===== config.mk =====
export PLATFORM = asap7
export DESIGN_NAME = multicycle_control_flat
export DESIGN_NICKNAME = d
export VERILOG_FILES = /design/src/rtl/mips_pkg.sv /design/src/rtl/multicycle_control_if.sv /design/src/rtl/mem_wait_timer.sv /design/src/rtl/multicycle_control.sv /design/src/flat_wrapper.sv
export SDC_FILE = /design/constraint.sdc
export NUM_CORES = 1
export LEC_CHECK = 0
export ABC_AREA = 0
export BUFFER_PORTS_ARGS = -buffer_cell BUFx2_ASAP7_75t_R
export CAP_MARGIN = 20
export CORE_MARGIN = 1
export CORE_UTILIZATION = 54
export CORNER = BC
export DETAILED_ROUTE_END_ITERATION = 8
export HOLD_SLACK_MARGIN = 8.0
export PLACE_DENSITY = 0.85
export REMOVE_ABC_BUFFERS = 1
export SYNTH_ARGS = -nofsm -noshare
export SYNTH_HDL_FRONTEND = slang
export SYNTH_HIERARCHICAL = 1
export SYNTH_MINIMUM_KEEP_SIZE = 0
export SYNTH_SLANG_ARGS = --single-unit

===== constraint.sdc =====
# times in ps, capacitances in fF
create_clock -name clk_in -period 520 [get_ports clk_in]
set_clock_uncertainty 15 [all_clocks]
set_input_delay 104 -clock clk_in [delete_from_list [all_inputs] [get_ports clk_in]]
set_output_delay 104 -clock clk_in [all_outputs]
set_load 2 [all_outputs]

===== src/rtl/mips_pkg.sv =====
// Shared definitions for the multi-cycle MIPS control unit: opcodes, FSM states and
// datapath select encodings.
package mips_pkg;

  localparam logic [5:0] OP_RTYPE = 6'b000000;
  localparam logic [5:0] OP_J     = 6'b000010;
  localparam logic [5:0] OP_BEQ   = 6'b000100;
  localparam logic [5:0] OP_ADDI  = 6'b001000;
  localparam logic [5:0] OP_LW    = 6'b100011;
  localparam logic [5:0] OP_SW    = 6'b101011;

  typedef enum logic [3:0] {
    StFetch  = 4'd0,
    StDecode = 4'd1,
    StMemAdr = 4'd2,
    StMemRd  = 4'd3,
    StMemWb  = 4'd4,
    StMemWr  = 4'd5,
    StExec   = 4'd6,
    StAluWb  = 4'd7,
    StBranch = 4'd8,
    StJump   = 4'd9,
    StAddiEx = 4'd10,
    StAddiWb = 4'd11,
    StTrap   = 4'd12
  } state_t;

  localparam logic [1:0] ALUOP_ADD   = 2'b00;
  localparam logic [1:0] ALUOP_SUB   = 2'b01;
  localparam logic [1:0] ALUOP_FUNCT = 2'b10;

  localparam logic [1:0] SRCB_B        = 2'b00;
  localparam logic [1:0] SRCB_FOUR     = 2'b01;
  localparam logic [1:0] SRCB_IMM      = 2'b10;
  localparam logic [1:0] SRCB_IMM_SHL2 = 2'b11;

  localparam logic [1:0] PCSRC_ALU    = 2'b00;
  localparam logic [1:0] PCSRC_ALUOUT = 2'b01;
  localparam logic [1:0] PCSRC_JUMP   = 2'b10;

endpackage


===== src/rtl/multicycle_control_if.sv =====
// Bundle between the control unit (master) and the instruction register / datapath (slave).
interface multicycle_control_if;
  logic [5:0] opcode_in;
  logic       mem_ready_in;
  logic       pcWrite_out;
  logic       pcWriteCond_out;
  logic       iorD_out;
  logic       memRead_out;
  logic       memWrite_out;
  logic       memtoReg_out;
  logic       irWrite_out;
  logic       aluSrcA_out;
  logic       regWrite_out;
  logic       regDst_out;
  logic [1:0] aluOp_out;
  logic [1:0] aluSrcB_out;
  logic [1:0] pcSource_out;
  logic [3:0] state_out;
  logic       illegal_out;
  logic       fault_out;

  modport master (
    input  opcode_in, mem_ready_in,
    output pcWrite_out, pcWriteCond_out, iorD_out, memRead_out, memWrite_out, memtoReg_out,
           irWrite_out, aluSrcA_out, regWrite_out, regDst_out, aluOp_out, aluSrcB_out,
           pcSource_out, state_out, illegal_out, fault_out
  );

  modport slave (
    output opcode_in, mem_ready_in,
    input  pcWrite_out, pcWriteCond_out, iorD_out, memRead_out, memWrite_out, memtoReg_out,
           irWrite_out, aluSrcA_out, regWrite_out, regDst_out, aluOp_out, aluSrcB_out,
           pcSource_out, state_out, illegal_out, fault_out
  );
endinterface


===== src/rtl/mem_wait_timer.sv =====
// Counts consecutive not-ready cycles in a memory state; expire flags the cycle that would
// push the wait past MEM_TIMEOUT.
module mem_wait_timer #(
  parameter int unsigned MEM_TIMEOUT = 16
) (
  input  logic clk_in,
  input  logic reset_n_in,
  input  logic clear,
  input  logic count,
  input  logic ready,
  output logic expire
);
  localparam int unsigned CntW = $clog2(MEM_TIMEOUT + 1);

  logic [CntW-1:0] cnt_q, cnt_d;

  always_comb begin
    cnt_d = cnt_q;
    if (clear) begin
      cnt_d = '0;
    end else if (count && !ready) begin
      cnt_d = cnt_q + CntW'(1);
    end
  end

  always_ff @(posedge clk_in) begin
    if (!reset_n_in) begin
      cnt_q <= '0;
    end else begin
      cnt_q <= cnt_d;
    end
  end

  // A same-cycle ready always beats the timeout.
  assign expire = count && !ready && (cnt_q == CntW'(MEM_TIMEOUT - 1));

endmodule


===== src/rtl/multicycle_control.sv =====
// Multi-cycle MIPS control FSM with memory wait timeout and illegal-opcode trapping.
// Define ADDI_EN to enable the addi path (ADDIEX -> ADDIWB); otherwise opcode 001000 traps.
module multicycle_control
  import mips_pkg::*;
#(
  parameter int unsigned MEM_TIMEOUT = 16
) (
  input  logic                 clk_in,
  input  logic                 reset_n_in,
  multicycle_control_if.master bus
);

  state_t state_q, state_d;
  logic   is_load_q;
  logic   illegal_q, fault_q;
  logic   set_illegal, set_fault;
  logic   timer_count, timer_expire;

  logic       pc_write, pc_write_cond, ior_d, mem_read, mem_write, memto_reg, ir_write;
  logic       alu_src_a, reg_write, reg_dst;
  logic [1:0] alu_op, alu_src_b, pc_source;

  mem_wait_timer #(
    .MEM_TIMEOUT(MEM_TIMEOUT)
  ) u_timer (
    .clk_in    (clk_in),
    .reset_n_in(reset_n_in),
    .clear     (state_d != state_q),
    .count     (timer_count),
    .ready     (bus.mem_ready_in),
    .expire    (timer_expire)
  );

  always_comb begin
    state_d     = state_q;
    set_illegal = 1'b0;
    set_fault   = 1'b0;
    timer_count = 1'b0;
    unique case (state_q)
      StFetch, StMemRd, StMemWr: begin
        timer_count = 1'b1;
        if (bus.mem_ready_in) begin
          unique case (state_q)
            StFetch: state_d = StDecode;
            StMemRd: state_d = StMemWb;
            default: state_d = StFetch;
          endcase
        end else if (timer_expire) begin
          state_d   = StTrap;
          set_fault = 1'b1;
        end
      end
      StDecode: begin
        unique case (bus.opcode_in)
          OP_RTYPE:     state_d = StExec;
          OP_LW, OP_SW: state_d = StMemAdr;
          OP_BEQ:       state_d = StBranch;
          OP_J:         state_d = StJump;
`ifdef ADDI_EN
          OP_ADDI:      state_d = StAddiEx;
`endif
          default: begin
            state_d     = StTrap;
            set_illegal = 1'b1;
          end
        endcase
      end
      // opcode_in is not stable here, so use the load/store choice captured in DECODE.
      StMemAdr: state_d = is_load_q ? StMemRd : StMemWr;
      StExec:   state_d = StAluWb;
      StMemWb, StAluWb, StBranch, StJump: state_d = StFetch;
`ifdef ADDI_EN
      StAddiEx: state_d = StAddiWb;
      StAddiWb: state_d = StFetch;
`endif
      StTrap:   state_d = StTrap;
      default:  state_d = StTrap;
    endcase
  end

  always_ff @(posedge clk_in) begin
    if (!reset_n_in) begin
      state_q   <= StFetch;
      is_load_q <= 1'b0;
      illegal_q <= 1'b0;
      fault_q   <= 1'b0;
    end else begin
      state_q   <= state_d;
      illegal_q <= illegal_q | set_illegal;
      fault_q   <= fault_q | set_fault;
      if (state_q == StDecode) begin
        is_load_q <= (bus.opcode_in == OP_LW);
      end
    end
  end

  always_comb begin
    pc_write      = 1'b0;
    pc_write_cond = 1'b0;
    ior_d         = 1'b0;
    mem_read      = 1'b0;
    mem_write     = 1'b0;
    memto_reg     = 1'b0;
    ir_write      = 1'b0;
    alu_src_a     = 1'b0;
    reg_write     = 1'b0;
    reg_dst       = 1'b0;
    alu_op        = ALUOP_ADD;
    alu_src_b     = SRCB_B;
    pc_source     = PCSRC_ALU;
    unique case (state_q)
      StFetch: begin
        mem_read  = 1'b1;
        alu_src_b = SRCB_FOUR;
        pc_source = PCSRC_ALU;
        ir_write  = bus.mem_ready_in;
        pc_write  = bus.mem_ready_in;
      end
      StDecode: alu_src_b = SRCB_IMM_SHL2;
      StMemAdr, StAddiEx: begin
        alu_src_a = 1'b1;
        alu_src_b = SRCB_IMM;
      end
      StMemRd: begin
        mem_read = 1'b1;
        ior_d    = 1'b1;
      end
      StMemWr: begin
        mem_write = 1'b1;
        ior_d     = 1'b1;
      end
      StMemWb: begin
        reg_write = 1'b1;
        memto_reg = 1'b1;
      end
      StExec: begin
        alu_src_a = 1'b1;
        alu_op    = ALUOP_FUNCT;
      end
      StAluWb: begin
        reg_write = 1'b1;
        reg_dst   = 1'b1;
      end
      StBranch: begin
        alu_src_a     = 1'b1;
        alu_op        = ALUOP_SUB;
        pc_write_cond = 1'b1;
        pc_source     = PCSRC_ALUOUT;
      end
      StJump: begin
        pc_write  = 1'b1;
        pc_source = PCSRC_JUMP;
      end
      StAddiWb: reg_write = 1'b1;
      default: ;
    endcase
    // Reset aborts mid-instruction: no write of any kind may leak out while it is held.
    if (!reset_n_in) begin
      pc_write      = 1'b0;
      pc_write_cond = 1'b0;
      ir_write      = 1'b0;
      mem_read      = 1'b0;
      mem_write     = 1'b0;
      reg_write     = 1'b0;
    end
  end

  assign bus.pcWrite_out     = pc_write;
  assign bus.pcWriteCond_out = pc_write_cond;
  assign bus.iorD_out        = ior_d;
  assign bus.memRead_out     = mem_read;
  assign bus.memWrite_out    = mem_write;
  assign bus.memtoReg_out    = memto_reg;
  assign bus.irWrite_out     = ir_write;
  assign bus.aluSrcA_out     = alu_src_a;
  assign bus.regWrite_out    = reg_write;
  assign bus.regDst_out      = reg_dst;
  assign bus.aluOp_out       = alu_op;
  assign bus.aluSrcB_out     = alu_src_b;
  assign bus.pcSource_out    = pc_source;
  assign bus.state_out       = state_q;
  assign bus.illegal_out     = illegal_q;
  assign bus.fault_out       = fault_q;

endmodule


===== src/flat_wrapper.sv =====
// flat-port wrapper written by rule: the top's interface ports become plain ports
module multicycle_control_flat import mips_pkg::*;
#(
  parameter int unsigned MEM_TIMEOUT = 16
)
  (clk_in, reset_n_in, bus_opcode_in, bus_mem_ready_in, bus_pcWrite_out, bus_pcWriteCond_out, bus_iorD_out, bus_memRead_out, bus_memWrite_out, bus_memtoReg_out, bus_irWrite_out, bus_aluSrcA_out, bus_regWrite_out, bus_regDst_out, bus_aluOp_out, bus_aluSrcB_out, bus_pcSource_out, bus_state_out, bus_illegal_out, bus_fault_out);
  multicycle_control_if bus_i ();
  input  logic clk_in;
  input  logic reset_n_in;
  input wire logic [$bits(bus_i.opcode_in)-1:0] bus_opcode_in;
  input wire logic [$bits(bus_i.mem_ready_in)-1:0] bus_mem_ready_in;
  output wire logic [$bits(bus_i.pcWrite_out)-1:0] bus_pcWrite_out;
  output wire logic [$bits(bus_i.pcWriteCond_out)-1:0] bus_pcWriteCond_out;
  output wire logic [$bits(bus_i.iorD_out)-1:0] bus_iorD_out;
  output wire logic [$bits(bus_i.memRead_out)-1:0] bus_memRead_out;
  output wire logic [$bits(bus_i.memWrite_out)-1:0] bus_memWrite_out;
  output wire logic [$bits(bus_i.memtoReg_out)-1:0] bus_memtoReg_out;
  output wire logic [$bits(bus_i.irWrite_out)-1:0] bus_irWrite_out;
  output wire logic [$bits(bus_i.aluSrcA_out)-1:0] bus_aluSrcA_out;
  output wire logic [$bits(bus_i.regWrite_out)-1:0] bus_regWrite_out;
  output wire logic [$bits(bus_i.regDst_out)-1:0] bus_regDst_out;
  output wire logic [$bits(bus_i.aluOp_out)-1:0] bus_aluOp_out;
  output wire logic [$bits(bus_i.aluSrcB_out)-1:0] bus_aluSrcB_out;
  output wire logic [$bits(bus_i.pcSource_out)-1:0] bus_pcSource_out;
  output wire logic [$bits(bus_i.state_out)-1:0] bus_state_out;
  output wire logic [$bits(bus_i.illegal_out)-1:0] bus_illegal_out;
  output wire logic [$bits(bus_i.fault_out)-1:0] bus_fault_out;
  assign bus_i.opcode_in = bus_opcode_in;
  assign bus_i.mem_ready_in = bus_mem_ready_in;
  assign bus_pcWrite_out = bus_i.pcWrite_out;
  assign bus_pcWriteCond_out = bus_i.pcWriteCond_out;
  assign bus_iorD_out = bus_i.iorD_out;
  assign bus_memRead_out = bus_i.memRead_out;
  assign bus_memWrite_out = bus_i.memWrite_out;
  assign bus_memtoReg_out = bus_i.memtoReg_out;
  assign bus_irWrite_out = bus_i.irWrite_out;
  assign bus_aluSrcA_out = bus_i.aluSrcA_out;
  assign bus_regWrite_out = bus_i.regWrite_out;
  assign bus_regDst_out = bus_i.regDst_out;
  assign bus_aluOp_out = bus_i.aluOp_out;
  assign bus_aluSrcB_out = bus_i.aluSrcB_out;
  assign bus_pcSource_out = bus_i.pcSource_out;
  assign bus_state_out = bus_i.state_out;
  assign bus_illegal_out = bus_i.illegal_out;
  assign bus_fault_out = bus_i.fault_out;
  multicycle_control #(.MEM_TIMEOUT(MEM_TIMEOUT)) u_core (.clk_in(clk_in), .reset_n_in(reset_n_in), .bus(bus_i));
endmodule

# Word-level counts from Yosys, hierarchy flattened
# Index checks and enable logic that the tools add are counted.
# classes
n_addsub,1
eq_ne,17
mux,31
bitwise,3
n_reduce_logical,15
# op_table
cell,count
2-to-1 mux 1 bit,21
one-hot mux 4 bit (5 select lines),1
"== test 4 x 3 -> 1 bit, second input constant",4
"== test 4 bit, second input constant",4
one-hot mux 4 bit (4 select lines),1
"== test 6 bit, second input constant",2
OR reduction 2 bit,5
"== test 4 x 2 -> 1 bit, second input constant",2
2-to-1 mux 4 bit,2
one-hot mux 2 bit (2 select lines),2
OR reduction 4 bit,2
"== test 6 x 2 -> 1 bit, second input constant",1
"== test 6 x 3 -> 1 bit, second input constant",1
logical NOT 6 bit,1
one-hot mux 2 bit (3 select lines),1
one-hot mux 3 bit (2 select lines),1
OR reduction 3 bit,2
"adder 5 x 1 -> 5 bit, second input constant",1
"== test 5 x 4 -> 1 bit, second input constant",1
OR reduction 5 bit,1
"== test 4 x 1 -> 1 bit, second input constant",1
logical NOT 4 bit,1
!= test 4 bit,1
2-to-1 mux 3 bit,1
5 further kinds,7
# word_totals
ff_bits,12
wordCells,72

# Longest topological paths before layout
# Gate-level depths: netlist of run 1.
# logic_depth
ltp_word,10
ltp_mapped,17
ltp_nobuf,16

# Modules after synthesis
# Netlist of run 1, hierarchy kept.
# by_module_without_submodules
module,instances,cells_per_inst,area_per_inst_um2,seq_area_each_um2
multicycle_control,1,111,12.364,2.041
mem_wait_timer,1,23,3.310,1.458

# Least setup slack after synthesis of run 1
# OpenSTA, ideal clock, no wires.
# synth_timing
kind,register to register
startpoint,register u_core.state_q[1] (netlist: u_core/bus.state_out[1])
endpoint,register u_core.u_timer.cnt_q[4]
setup_ps,15.2
arrival_ps,346.9
slack_ps,143.0
path_stages_with_launch,18
n_path_buf,1
synth_period_minus_slack_ps,377.0
cell_sequence,DFFHQNx1 > BUFx6f > XNOR2x1 > AND2x2 > OA21x2 > INVx2 > OR5x2 > NOR2x1 > AND2x2 > INVx1 > OR4x1 > AO21x1 > AND4x2 > XNOR2x1 > OR3x2 > INVx1 > AND2x2 > AND3x2
# synth_between
elab_chain_cells,10
word_cells_on_any_way,21
# synth_rtl
item,line_no,source
start: declaration,multicycle_control.sv:13,"state_t state_q, state_d;"
start signal: assignment,multicycle_control.sv:83,state_q <= StFetch;
start signal: assignment,multicycle_control.sv:88,state_q <= state_d;
"== test 4 x 2 -> 1 bit, or another cell as far along",multicycle_control.sv:39,unique case (state_q)
OR reduction 3 bit *,multicycle_control.sv:39,
2-to-1 mux 1 bit *,multicycle_control.sv:39,
net u_core.timer_count,multicycle_control.sv:17,"logic timer_count, timer_expire;"
logical AND 1 bit * (2 in series),mem_wait_timer.sv:35,assign expire = count && !ready && (cnt_q == CntW'(MEM_TIMEOUT - 1));
net u_core.timer_expire,multicycle_control.sv:17,
2-to-1 mux 4 bit *,multicycle_control.sv:48,end else if (timer_expire) begin
2-to-1 mux 4 bit *,multicycle_control.sv:42,if (bus.mem_ready_in) begin
one-hot mux 4 bit (5 select lines) *,multicycle_control.sv:39,
!= test 4 bit *,multicycle_control.sv:28,".clear (state_d != state_q),"
OR reduction 2 bit (no line) *,n/a,
end signal: assignment,mem_wait_timer.sv:30,cnt_q <= cnt_d;
end: declaration,mem_wait_timer.sv:15,"logic [CntW-1:0] cnt_q, cnt_d;"
# The timed path passes the listed nets; every way through them passes the cells marked *.
# A chain may end at the register's enable or synchronous reset.

# Final worst setup path of run 1
# layout_timing
startpoint,register u_core.state_q[0] (netlist: u_core/bus.state_out[0])
endpoint,register u_core.u_timer.cnt_q[2]
# The elaborated chain is that of the path after synthesis.

==> results_dict.tcl, run 1 <==
set metrics [dict create \
    hold_viol_final 0 \
    rsz0062_at_grt "false" \
    cp_max_fo 18 \
    post-route-period-util 0.819 \
    root_buffer "BUFx2" \
    ys_seq_area_frac 0.223 \
    combPwrFrac 0.375 \
    clockBufferDepth 2 \
    p_switching_w 0.0000354 \
    route.m3.wl_um 150 \
    cts_resized 0 \
    slew_headroom 0.626 \
    critical_path.endpoint_type "flip-flop" \
    arrival_ps 434 \
    place_area_um2 18.0 \
    drt-m2-wl_um 105 \
    status "finished clean" \
    ios 31 \
    dr.pass1.iters 2 \
    place_ws_ps 93.7 \
    final_cell_area_um2 18.3 \
    drc_errors 0 \
    synthDistinctLibCells 38 \
    reg2regPathDepth 16 \
    via_per_inst 6.45 \
    synth_warnings 34 \
    ant_nets 0 \
    wl_per_cell_um 1.52 \
    regArea_um2 3.50 \
    h-tree-depth 1 \
    dp_cells 193 \
    ctsHoldBuffers 0 \
    period_minus_slack_ps 426 \
    initialDrtViolationCount 65 \
    tns_ps 0 \
    die_w_um 7.39 \
    crit_slowest_cell "DFFHQNx1" \
    synth_area_um2 15.7 \
    chipHeight_um 7.39 \
    cts_tree "built" \
    core_um2 27.4 \
    drt_wl_total_um 300 \
    syn_inst 134 \
    p_int_w 0.0000692 \
    grt_overflow 0 \
    grt_pass1_wl_um 499 \
    nets 169 \
    syn2layout_area_growth_pct 16.8 \
    fillers 170 \
    pwr-share-clk 0.233 \
    dp_hpwl_um 233 \
    gp_congestion 0.464 \
    worstMarginPinSlew_ps 120 \
    antenna_cells 0 \
    cts_setup_buffers 0 \
    timing.rr.end "u_core/u_timer/cnt_q[2]" \
    cts.sinks 12 \
    p_leak_nw 12.1 \
    vias 1270 \
    numPortBuffers 30 \
    cap_violations 0 \
    cts_inserted_buffers 3 \
    required_ps 528 \
    cp_cell_sequence "XNOR2x1, AND2x2, OA21x2, INVx2, OR5x2, NOR2x1, AND2x2, NOR2x2, OR3x1, AO21x1, AND4x2, XNOR2x1, OR3x2, INVx1, AND2x2, AND3x1" \
    critPathCapture "u_core/u_timer/cnt_q[2]" \
    crit_path_frequent_cell "AND2x2" \
    ys_ff_latch 12 \
    seqPwrFrac 0.392 \
    fmax_ghz 2.35 \
    wl_m4_um 29 \
    slowest_delay_ps 88 \
    power_density_nw_per_um2 5710 \
    switching_share 0.338 \
    rows 19 \
    drive_gt1_frac 0.465 \
    crit_start "u_core/bus.state_out[0]" \
    fin_ws_ps 94.2 \
    setup_viol 0 \
    start_kind "flip-flop" \
    instances_no_fill 197 \
    grt_max_degree 22 \
    multi_input_area_um2 10.3 \
    p_total_w 0.000105 \
    clk_pin_slew_worst_paths_ps 17 \
    die_area_um2 54.6 \
    vdd_drop_max_v 0.00229 \
    syn_area_per_cell_um2 0.117 \
    reg2reg_from "u_core/bus.state_out[0]" \
    ff2ff_setup_slack_ps 94 \
    clock_latency_ps 31 \
    grt_use_total 0.0726 \
    hold_path_class "reg2reg" \
    worstSetupPathType "reg2reg" \
    start_util 0.572 \
    grt_pass1_vias 1180 \
    drv_slew 0 \
]
-- worst min path at each step --
stage                           startpoint                     end  slack, ps  cells after the start
detailed placement  u_core/bus.illegal_out  u_core/bus.illegal_out         21                      1
global placement    u_core/bus.illegal_out  u_core/bus.illegal_out         21                      1
finish              u_core/bus.illegal_out  u_core/bus.illegal_out         23                      1
global route        u_core/bus.illegal_out  u_core/bus.illegal_out         24                      1
CTS                 u_core/bus.illegal_out  u_core/bus.illegal_out         22                      1
floorplan           u_core/bus.illegal_out  u_core/bus.illegal_out         20                      1
-- power groups by stage --
stage,Combinational (W),Clock (W),Sequential [W]
floorplan,0.0000279,0,0.0000432
global placement,0.0000388,0,0.0000422
detailed placement,0.0000393,0,0.0000422
CTS,0.0000394,0.0000247,0.0000410
global route,0.0000410,0.0000260,0.0000412
finish,0.0000392,0.0000244,0.0000410
-- final cells by class --
type	instances	share of cell area
Multi-Input combinational cell	97	0.561
Clock buffer	4	0.0183
Tap cell	38	0.0605
Inverter	14	0.0406
Sequential cell	12	0.191
Timing Repair Buffer	32	0.129
-- critical path, delay by kind of cell (launching register included) --
kind / cells / cell delay, ps
compound gates: 2 / 37
xor+xnor: 2 / 48
buf+inv: 2 / 15
flops: 1 / 88
simple gates: 10 / 211
-- cell usage after synthesis (all sizes together) --
library cell	instances	area, um^2
NAND2	5	0.496
OA21	8	0.816
OR5	2	0.248
OA22	2	0.292
AND3	14	1.24
AO221	1	0.146
AND4	9	0.933
INV	14	0.744
OR4	5	0.510
DFFHQN	12	3.50
AO32	1	0.117
XNOR2	3	0.510
OAI21	4	0.467
BUF	11	1.17
OR3	6	0.539
XOR2	3	0.481
AND2	9	0.846
AO22	1	0.131
NAND3	2	0.321
NOR2	8	0.758
AO21	9	0.787
OA211	1	0.117
AOI21	1	0.117
OR2	2	0.175
OA31	1	0.219
-- routing by layer --
layer,share of wire,track usage
M2,0.35,0.156
M3,0.50,0.148
M4,0.097,0.0311
M5,0.050,0.0179
M6,0,0
M7,0,0
-- per-stage QoR --
stage | utilization | hold WS [ps]
after detailed placement | 0.656 | 21.5
after global placement | 0.656 | 21.3
after global routing | 0.668 | 23.9
final | 0.668 | 22.6
after floorplan | - | 20.4
after CTS | 0.668 | 22.0
-- cell usage in the layout (no fill, tap or decap), types with 4 or more instances in the layout --
cell and instances:
OR3x1 5, OA21x2 8, BUFx2 33, NOR2x1 7
OAI21x1 4, OR4x1 5, AND4x1 8, DFFHQNx1 12
AO21x1 9, NAND2x1 4, AND2x2 8, INVx1 9
AND3x1 13
-- flip-flops by register name (all words and copies together), names as in the netlist --
| name | cells |
|---|---|
| u_core/bus.fault_out | 1 |
| u_core/bus.illegal_out | 1 |
| u_core/bus.state_out | 4 |
| u_core/is_load_q | 1 |
| u_core/u_timer/cnt_q | 5 |
-- cell families after synthesis --
family	share of synthesized area
AO/OA/AOI/OAI	0.205
AND/OR/NAND/NOR	0.387
XOR/XNOR	0.0633
flip-flops	0.223
buffers and inverters	0.122
Note: power is estimated with default switching activity, not from simulation.
==> run 2, diff against run 1 <==
--- a/config.mk
+++ b/config.mk
@@ -9,11 +9,11 @@
 export BUFFER_PORTS_ARGS = -buffer_cell BUFx2_ASAP7_75t_R
 export CAP_MARGIN = 20
 export CORE_MARGIN = 1
-export CORE_UTILIZATION = 54
+export CORE_UTILIZATION = 48
 export CORNER = BC
 export DETAILED_ROUTE_END_ITERATION = 8
 export HOLD_SLACK_MARGIN = 8.0
-export PLACE_DENSITY = 0.85
+export PLACE_DENSITY = 0.81
 export REMOVE_ABC_BUFFERS = 1
 export SYNTH_ARGS = -nofsm -noshare
 export SYNTH_HDL_FRONTEND = slang
==> constraint.sdc (replaced) <==
# times in ps, capacitances in fF
create_clock -name clk_in -period 390 [get_ports clk_in]
set_clock_uncertainty 15 [all_clocks]
set_input_delay 78 -clock clk_in [delete_from_list [all_inputs] [get_ports clk_in]]
set_output_delay 78 -clock clk_in [all_outputs]
set_load 2 [all_outputs]
==> results_dict.tcl, run 2 (synthesized netlist as in run 1, its figures left out) <==
set metrics [dict create \
    clock_latency_ps 30 \
    slowest_delay_ps 51 \
    worstMarginPinSlew_ps 40.9 \
    numPortBuffers 30 \
    rsz0062_at_grt "false" \
    post-route-util 0.612 \
    critPathBufInv 3 \
    power_density_nw_per_um2 7540 \
    drv_slew 0 \
    fmax_ghz 2.65 \
    worstSetupPathType "reg2reg" \
    path_delay_family "simple AND/OR/NAND/NOR gates" \
    cp_max_fo 5 \
    whs_ps 21.8 \
    required_ps 399 \
    core_um2 30.6 \
    cts_inserted_buffers 3 \
    status "finished clean" \
    grt_max_degree 20 \
    ff2ff_setup_slack_ps 12 \
    tns_ps 0 \
    setup_viol 0 \
    ant_nets 0 \
    grt_use_total 0.0657 \
    drive_gt1_frac 0.485 \
    crit_path_frequent_cell "AND2x2" \
    hold_path_class "reg2reg" \
    vias 1273 \
    start_kind "flip-flop" \
    final_cell_mix "33 x BUFx2, 13 x AND3x1, 11 x DFFHQNx1" \
    clk_pin_slew_worst_paths_ps 17 \
    dp_hpwl_um 238 \
    cap_violations 0 \
    arrival_ps 386 \
    final_cell_area_um2 18.7 \
    cts_tree "built" \
    drt_wl_total_um 306 \
    critical_path.endpoint_type "flip-flop" \
    chipHeight_um 7.71 \
    die_area_um2 59.5 \
    fillers 158 \
    drc_errors 0 \
    wl_per_cell_um 1.51 \
    root_buffer "BUFx2" \
    dr.pass1.iters 2 \
    vdd_drop_max_v 0.00470 \
    grt_overflow 0 \
    via_per_inst 6.27 \
    largest_register_ffs 5 \
    p_leak_nw 12.5 \
    dp_cells 199 \
    slew_headroom 0.872 \
    grt_pass1_wl_um 504 \
    antenna_cells 0 \
    grt_pass1_vias 1195 \
    start_util 0.512 \
    largest_register "u_core/u_timer/cnt_q" \
    cp_cell_sequence "XNOR2x1, AND2x2, OA21x2, INVx2, OR5x2, NOR2x1, AND2x2, INVx1, OR4x1, AO21x1, AND4x2, XNOR2x1, OR3x2, INVx1, AND2x2, AND3x2" \
    place_area_um2 18.4 \
    ios 31 \
    final_common_cell "BUFx2" \
    h-tree-depth 1 \
    period_minus_slack_ps 378 \
    gp_congestion 0.514 \
    nets 173 \
    post-route-period-util 0.968 \
    die_w_um 7.71 \
    syn2layout_area_growth_pct 19.5 \
    rows 20 \
    initialDrtViolationCount 43 \
    cts.sinks 12 \
    hold_viol_final 0 \
    instances_no_fill 203 \
    clockBufferDepth 2 \
    crit_slowest_cell "DFFHQNx2" \
]
==> run 2: changes by cell type in the layout (fill, tap and decap cells not counted), sizes merged <==
cell  previous run  this run
BUF             36        40
==> run 2: final cells by class <==
class                      instances  area, um^2  area share
tap                               40        1.17      0.0623
sequential                        12        3.51       0.188
multi-input combinational         97        10.3       0.548
inverter                          14       0.744      0.0397
clock buffer                       4       0.335      0.0179
timing repair buffer              36        2.71       0.145
==> run 2: metal layers <==
metal | GRT usage | vias up | routed length [um]
M7 | 0 | - | 0
M6 | 0 | 0 | 0
M5 | 0.0129 | 0 | 16
M4 | 0.0329 | 25 | 27
M3 | 0.139 | 66 | 153
M2 | 0.134 | 657 | 108
M1 | - | 525 | -
==> run 2: timing repair <==
item                       CTS  global route
setup endpoints to repair    0             1
setup buffers                0             0
resized for setup            0             1
hold buffers                 0             0
==> run 2: report_power, final <==
group          leakage [nW]  internal [W]  switching (W)
Sequential             2.01     0.0000493     0.00000211
Combinational          10.3     0.0000272      0.0000295
Clock                 0.217     0.0000165      0.0000167
Total                  12.5     0.0000930      0.0000483
==> run 2: metrics by stage <==
step | total power, W | worst slack (ps)
2_1_floorplan | 0.0000948 | -21.0
3_3_place_gp | 0.000109 | 10.5
3_5_place_dp | 0.000110 | 8.00
4_1_cts | 0.000142 | 9.71
5_1_grt | 0.000145 | 4.51
6_report | 0.000141 | 12.3
==> run 2: final timing paths <==
check                           depth (start not counted)                       to                    start
worst max-delay path                                   16  u_core/u_timer/cnt_q[4]  u_core/bus.state_out[0]
worst min-delay path                                    1   u_core/bus.illegal_out   u_core/bus.illegal_out
worst max register to register                         16  u_core/u_timer/cnt_q[4]  u_core/bus.state_out[0]
worst min register to register                          1   u_core/bus.illegal_out   u_core/bus.illegal_out
==> run 3, diff against run 2 <==
--- a/config.mk
+++ b/config.mk
@@ -9,11 +9,11 @@
 export BUFFER_PORTS_ARGS = -buffer_cell BUFx2_ASAP7_75t_R
 export CAP_MARGIN = 20
 export CORE_MARGIN = 1
-export CORE_UTILIZATION = 48
+export CORE_UTILIZATION = 58
 export CORNER = BC
 export DETAILED_ROUTE_END_ITERATION = 8
 export HOLD_SLACK_MARGIN = 8.0
-export PLACE_DENSITY = 0.81
+export PLACE_DENSITY = 0.9
 export REMOVE_ABC_BUFFERS = 1
 export SYNTH_ARGS = -nofsm -noshare
 export SYNTH_HDL_FRONTEND = slang
==> constraint.sdc (replaced) <==
# times in ps, capacitances in fF
create_clock -name clk_in -period 450 [get_ports clk_in]
set_clock_uncertainty 15 [all_clocks]
set_input_delay 90 -clock clk_in [delete_from_list [all_inputs] [get_ports clk_in]]
set_output_delay 90 -clock clk_in [all_outputs]
set_load 2 [all_outputs]
==> results_dict.tcl, run 3 (synthesized netlist as in run 1, its figures left out) <==
set metrics [dict create \
    chipHeight_um 7.20 \
    fillers 143 \
    grt_max_degree 21 \
    drv_slew 0 \
    drt-m2-wl_um 102 \
    ios 31 \
    worstSetupPathType "reg2reg" \
    status "finished clean" \
    place_ws_ps 60.8 \
    syn2layout_area_growth_pct 17.6 \
    drt_wl_total_um 310 \
    cts.sinks 12 \
    via_per_inst 6.66 \
    core_um2 24.9 \
    vias 1312 \
    gp_congestion 0.502 \
    required_ps 458 \
    slew_headroom 0.842 \
    ant_nets 0 \
    crit_path_frequent_cell "AND2x2" \
    p_leak_nw 12.3 \
    crit_slowest_cell "DFFHQNx1" \
    h-tree-depth 1 \
    rows 18 \
    hold_viol_final 0 \
    critical_path.endpoint_type "flip-flop" \
    largest_register_ffs 5 \
    start_kind "flip-flop" \
    clock_latency_ps 31 \
    final_cell_mix "33 x BUFx2, 13 x AND3x1, 12 x DFFHQNx1" \
    grt_overflow 0 \
    p_int_w 0.0000800 \
    largest_register "u_core/u_timer/cnt_q" \
    slowest_delay_ps 58 \
    tns_ps 0 \
    antenna_cells 0 \
    initialDrtViolationCount 72 \
    start_util 0.629 \
    route.m3.wl_um 163 \
    numPortBuffers 30 \
    cts_tree "built" \
    pwr-share-clk 0.233 \
    ff2ff_setup_slack_ps 62 \
    cp_max_fo 6 \
    power_density_nw_per_um2 6580 \
    wl_m4_um 34 \
    hold_path_class "reg2reg" \
    grt_pass1_vias 1231 \
    cap_violations 0 \
    worstMarginPinSlew_ps 50.6 \
    fmax_ghz 2.58 \
    ctsHoldBuffers 0 \
    setup_viol 0 \
    vdd_drop_max_v 0.00266 \
    die_w_um 7.20 \
    dp_hpwl_um 243 \
    cts_resized 0 \
    grt_use_total 0.0782 \
    arrival_ps 396 \
    cts_setup_buffers 0 \
    clk_pin_slew_worst_paths_ps 18 \
    drive_gt1_frac 0.472 \
    post-route-period-util 0.862 \
    cp_cell_sequence "XNOR2x1, AND2x2, OA21x2, INVx2, OR5x2, NOR2x1, AND2x2, INVx1, OR4x1, AO21x1, AND4x2, XNOR2x1, OR3x2, INVx1, AND2x2, AND3x2" \
    drc_errors 0 \
    wl_per_cell_um 1.57 \
    combPwrFrac 0.399 \
    fin_ws_ps 62.0 \
    rsz0062_at_grt "false" \
    dr.pass1.iters 4 \
    die_area_um2 51.8 \
    cts_inserted_buffers 3 \
    grt_pass1_wl_um 529 \
    switching_share 0.340 \
    root_buffer "BUFx2" \
    nets 171 \
    seqPwrFrac 0.367 \
    p_switching_w 0.0000413 \
    clockBufferDepth 2 \
    final_common_cell "BUFx2" \
    period_minus_slack_ps 388 \
]
[run 3: changes by cell type in the layout (fill, tap and decap cells not counted)]
cell / before / now
BUFx3: 6 / 4
DFFHQNx2: 1 / 0
DFFHQNx1: 11 / 12
[run 3: final timing paths]
kind,to,from,cells after the start
max reg2reg,u_core/u_timer/cnt_q[4],u_core/bus.state_out[0],16
min,u_core/bus.illegal_out,u_core/bus.illegal_out,1
min reg2reg,u_core/bus.illegal_out,u_core/bus.illegal_out,1
max,u_core/u_timer/cnt_q[4],u_core/bus.state_out[0],16
[run 3: power by group through the flow]
stage | logic (W) | clock network, W | registers [W]
detailed placement | 0.0000483 | 0 | 0.0000461
global placement | 0.0000477 | 0 | 0.0000460
CTS | 0.0000484 | 0.0000286 | 0.0000446
global route | 0.0000505 | 0.0000299 | 0.0000446
floorplan | 0.0000322 | 0 | 0.0000499
finish | 0.0000484 | 0.0000283 | 0.0000446
[run 3: area by class of cell]
cell class	instances	area, um^2	share of cell area
tap	36	1.05	0.0570
inverter	14	0.744	0.0403
clock buffer	4	0.335	0.0182
multi-input combinational	97	10.3	0.557
timing repair buffer	34	2.54	0.138
sequential	12	3.50	0.190
[run 3: layer usage]
| metal | vias to the layer above | global-route usage | share of wire |
|---|---|---|---|
| M1 | 522 | - | - |
| M2 | 675 | 0.169 | 0.33 |
| M3 | 93 | 0.162 | 0.53 |
| M4 | 22 | 0.0328 | 0.11 |
| M5 | 0 | 0.0159 | 0.032 |
| M6 | 0 | 0 | 0 |
| M7 | - | 0 | 0 |
[run 3: critical path, delay by kind of cell (launching register included)]
family | cells | cell delay (ps)
and+or+nand+nor | 9 | 204
DFF | 1 | 58
xor gates and xnor gates | 2 | 41
AOI/OAI and AO/OA | 2 | 38
buffers and inverters | 3 | 22
[run 3: through the flow]
step / area, um^2 / cells / util / hold WS, ps / total power, W
floorplan: 14.5 / 123 / - / 20.4 / 0.0000821
global placement: 18.1 / 193 / 0.726 / 21.3 / 0.0000937
detailed placement: 18.1 / 193 / 0.726 / 22.7 / 0.0000943
CTS: 18.4 / 197 / 0.739 / 23.2 / 0.000122
global route: 18.4 / 197 / 0.739 / 24.0 / 0.000125
finish: 18.4 / 197 / 0.739 / 22.5 / 0.000121
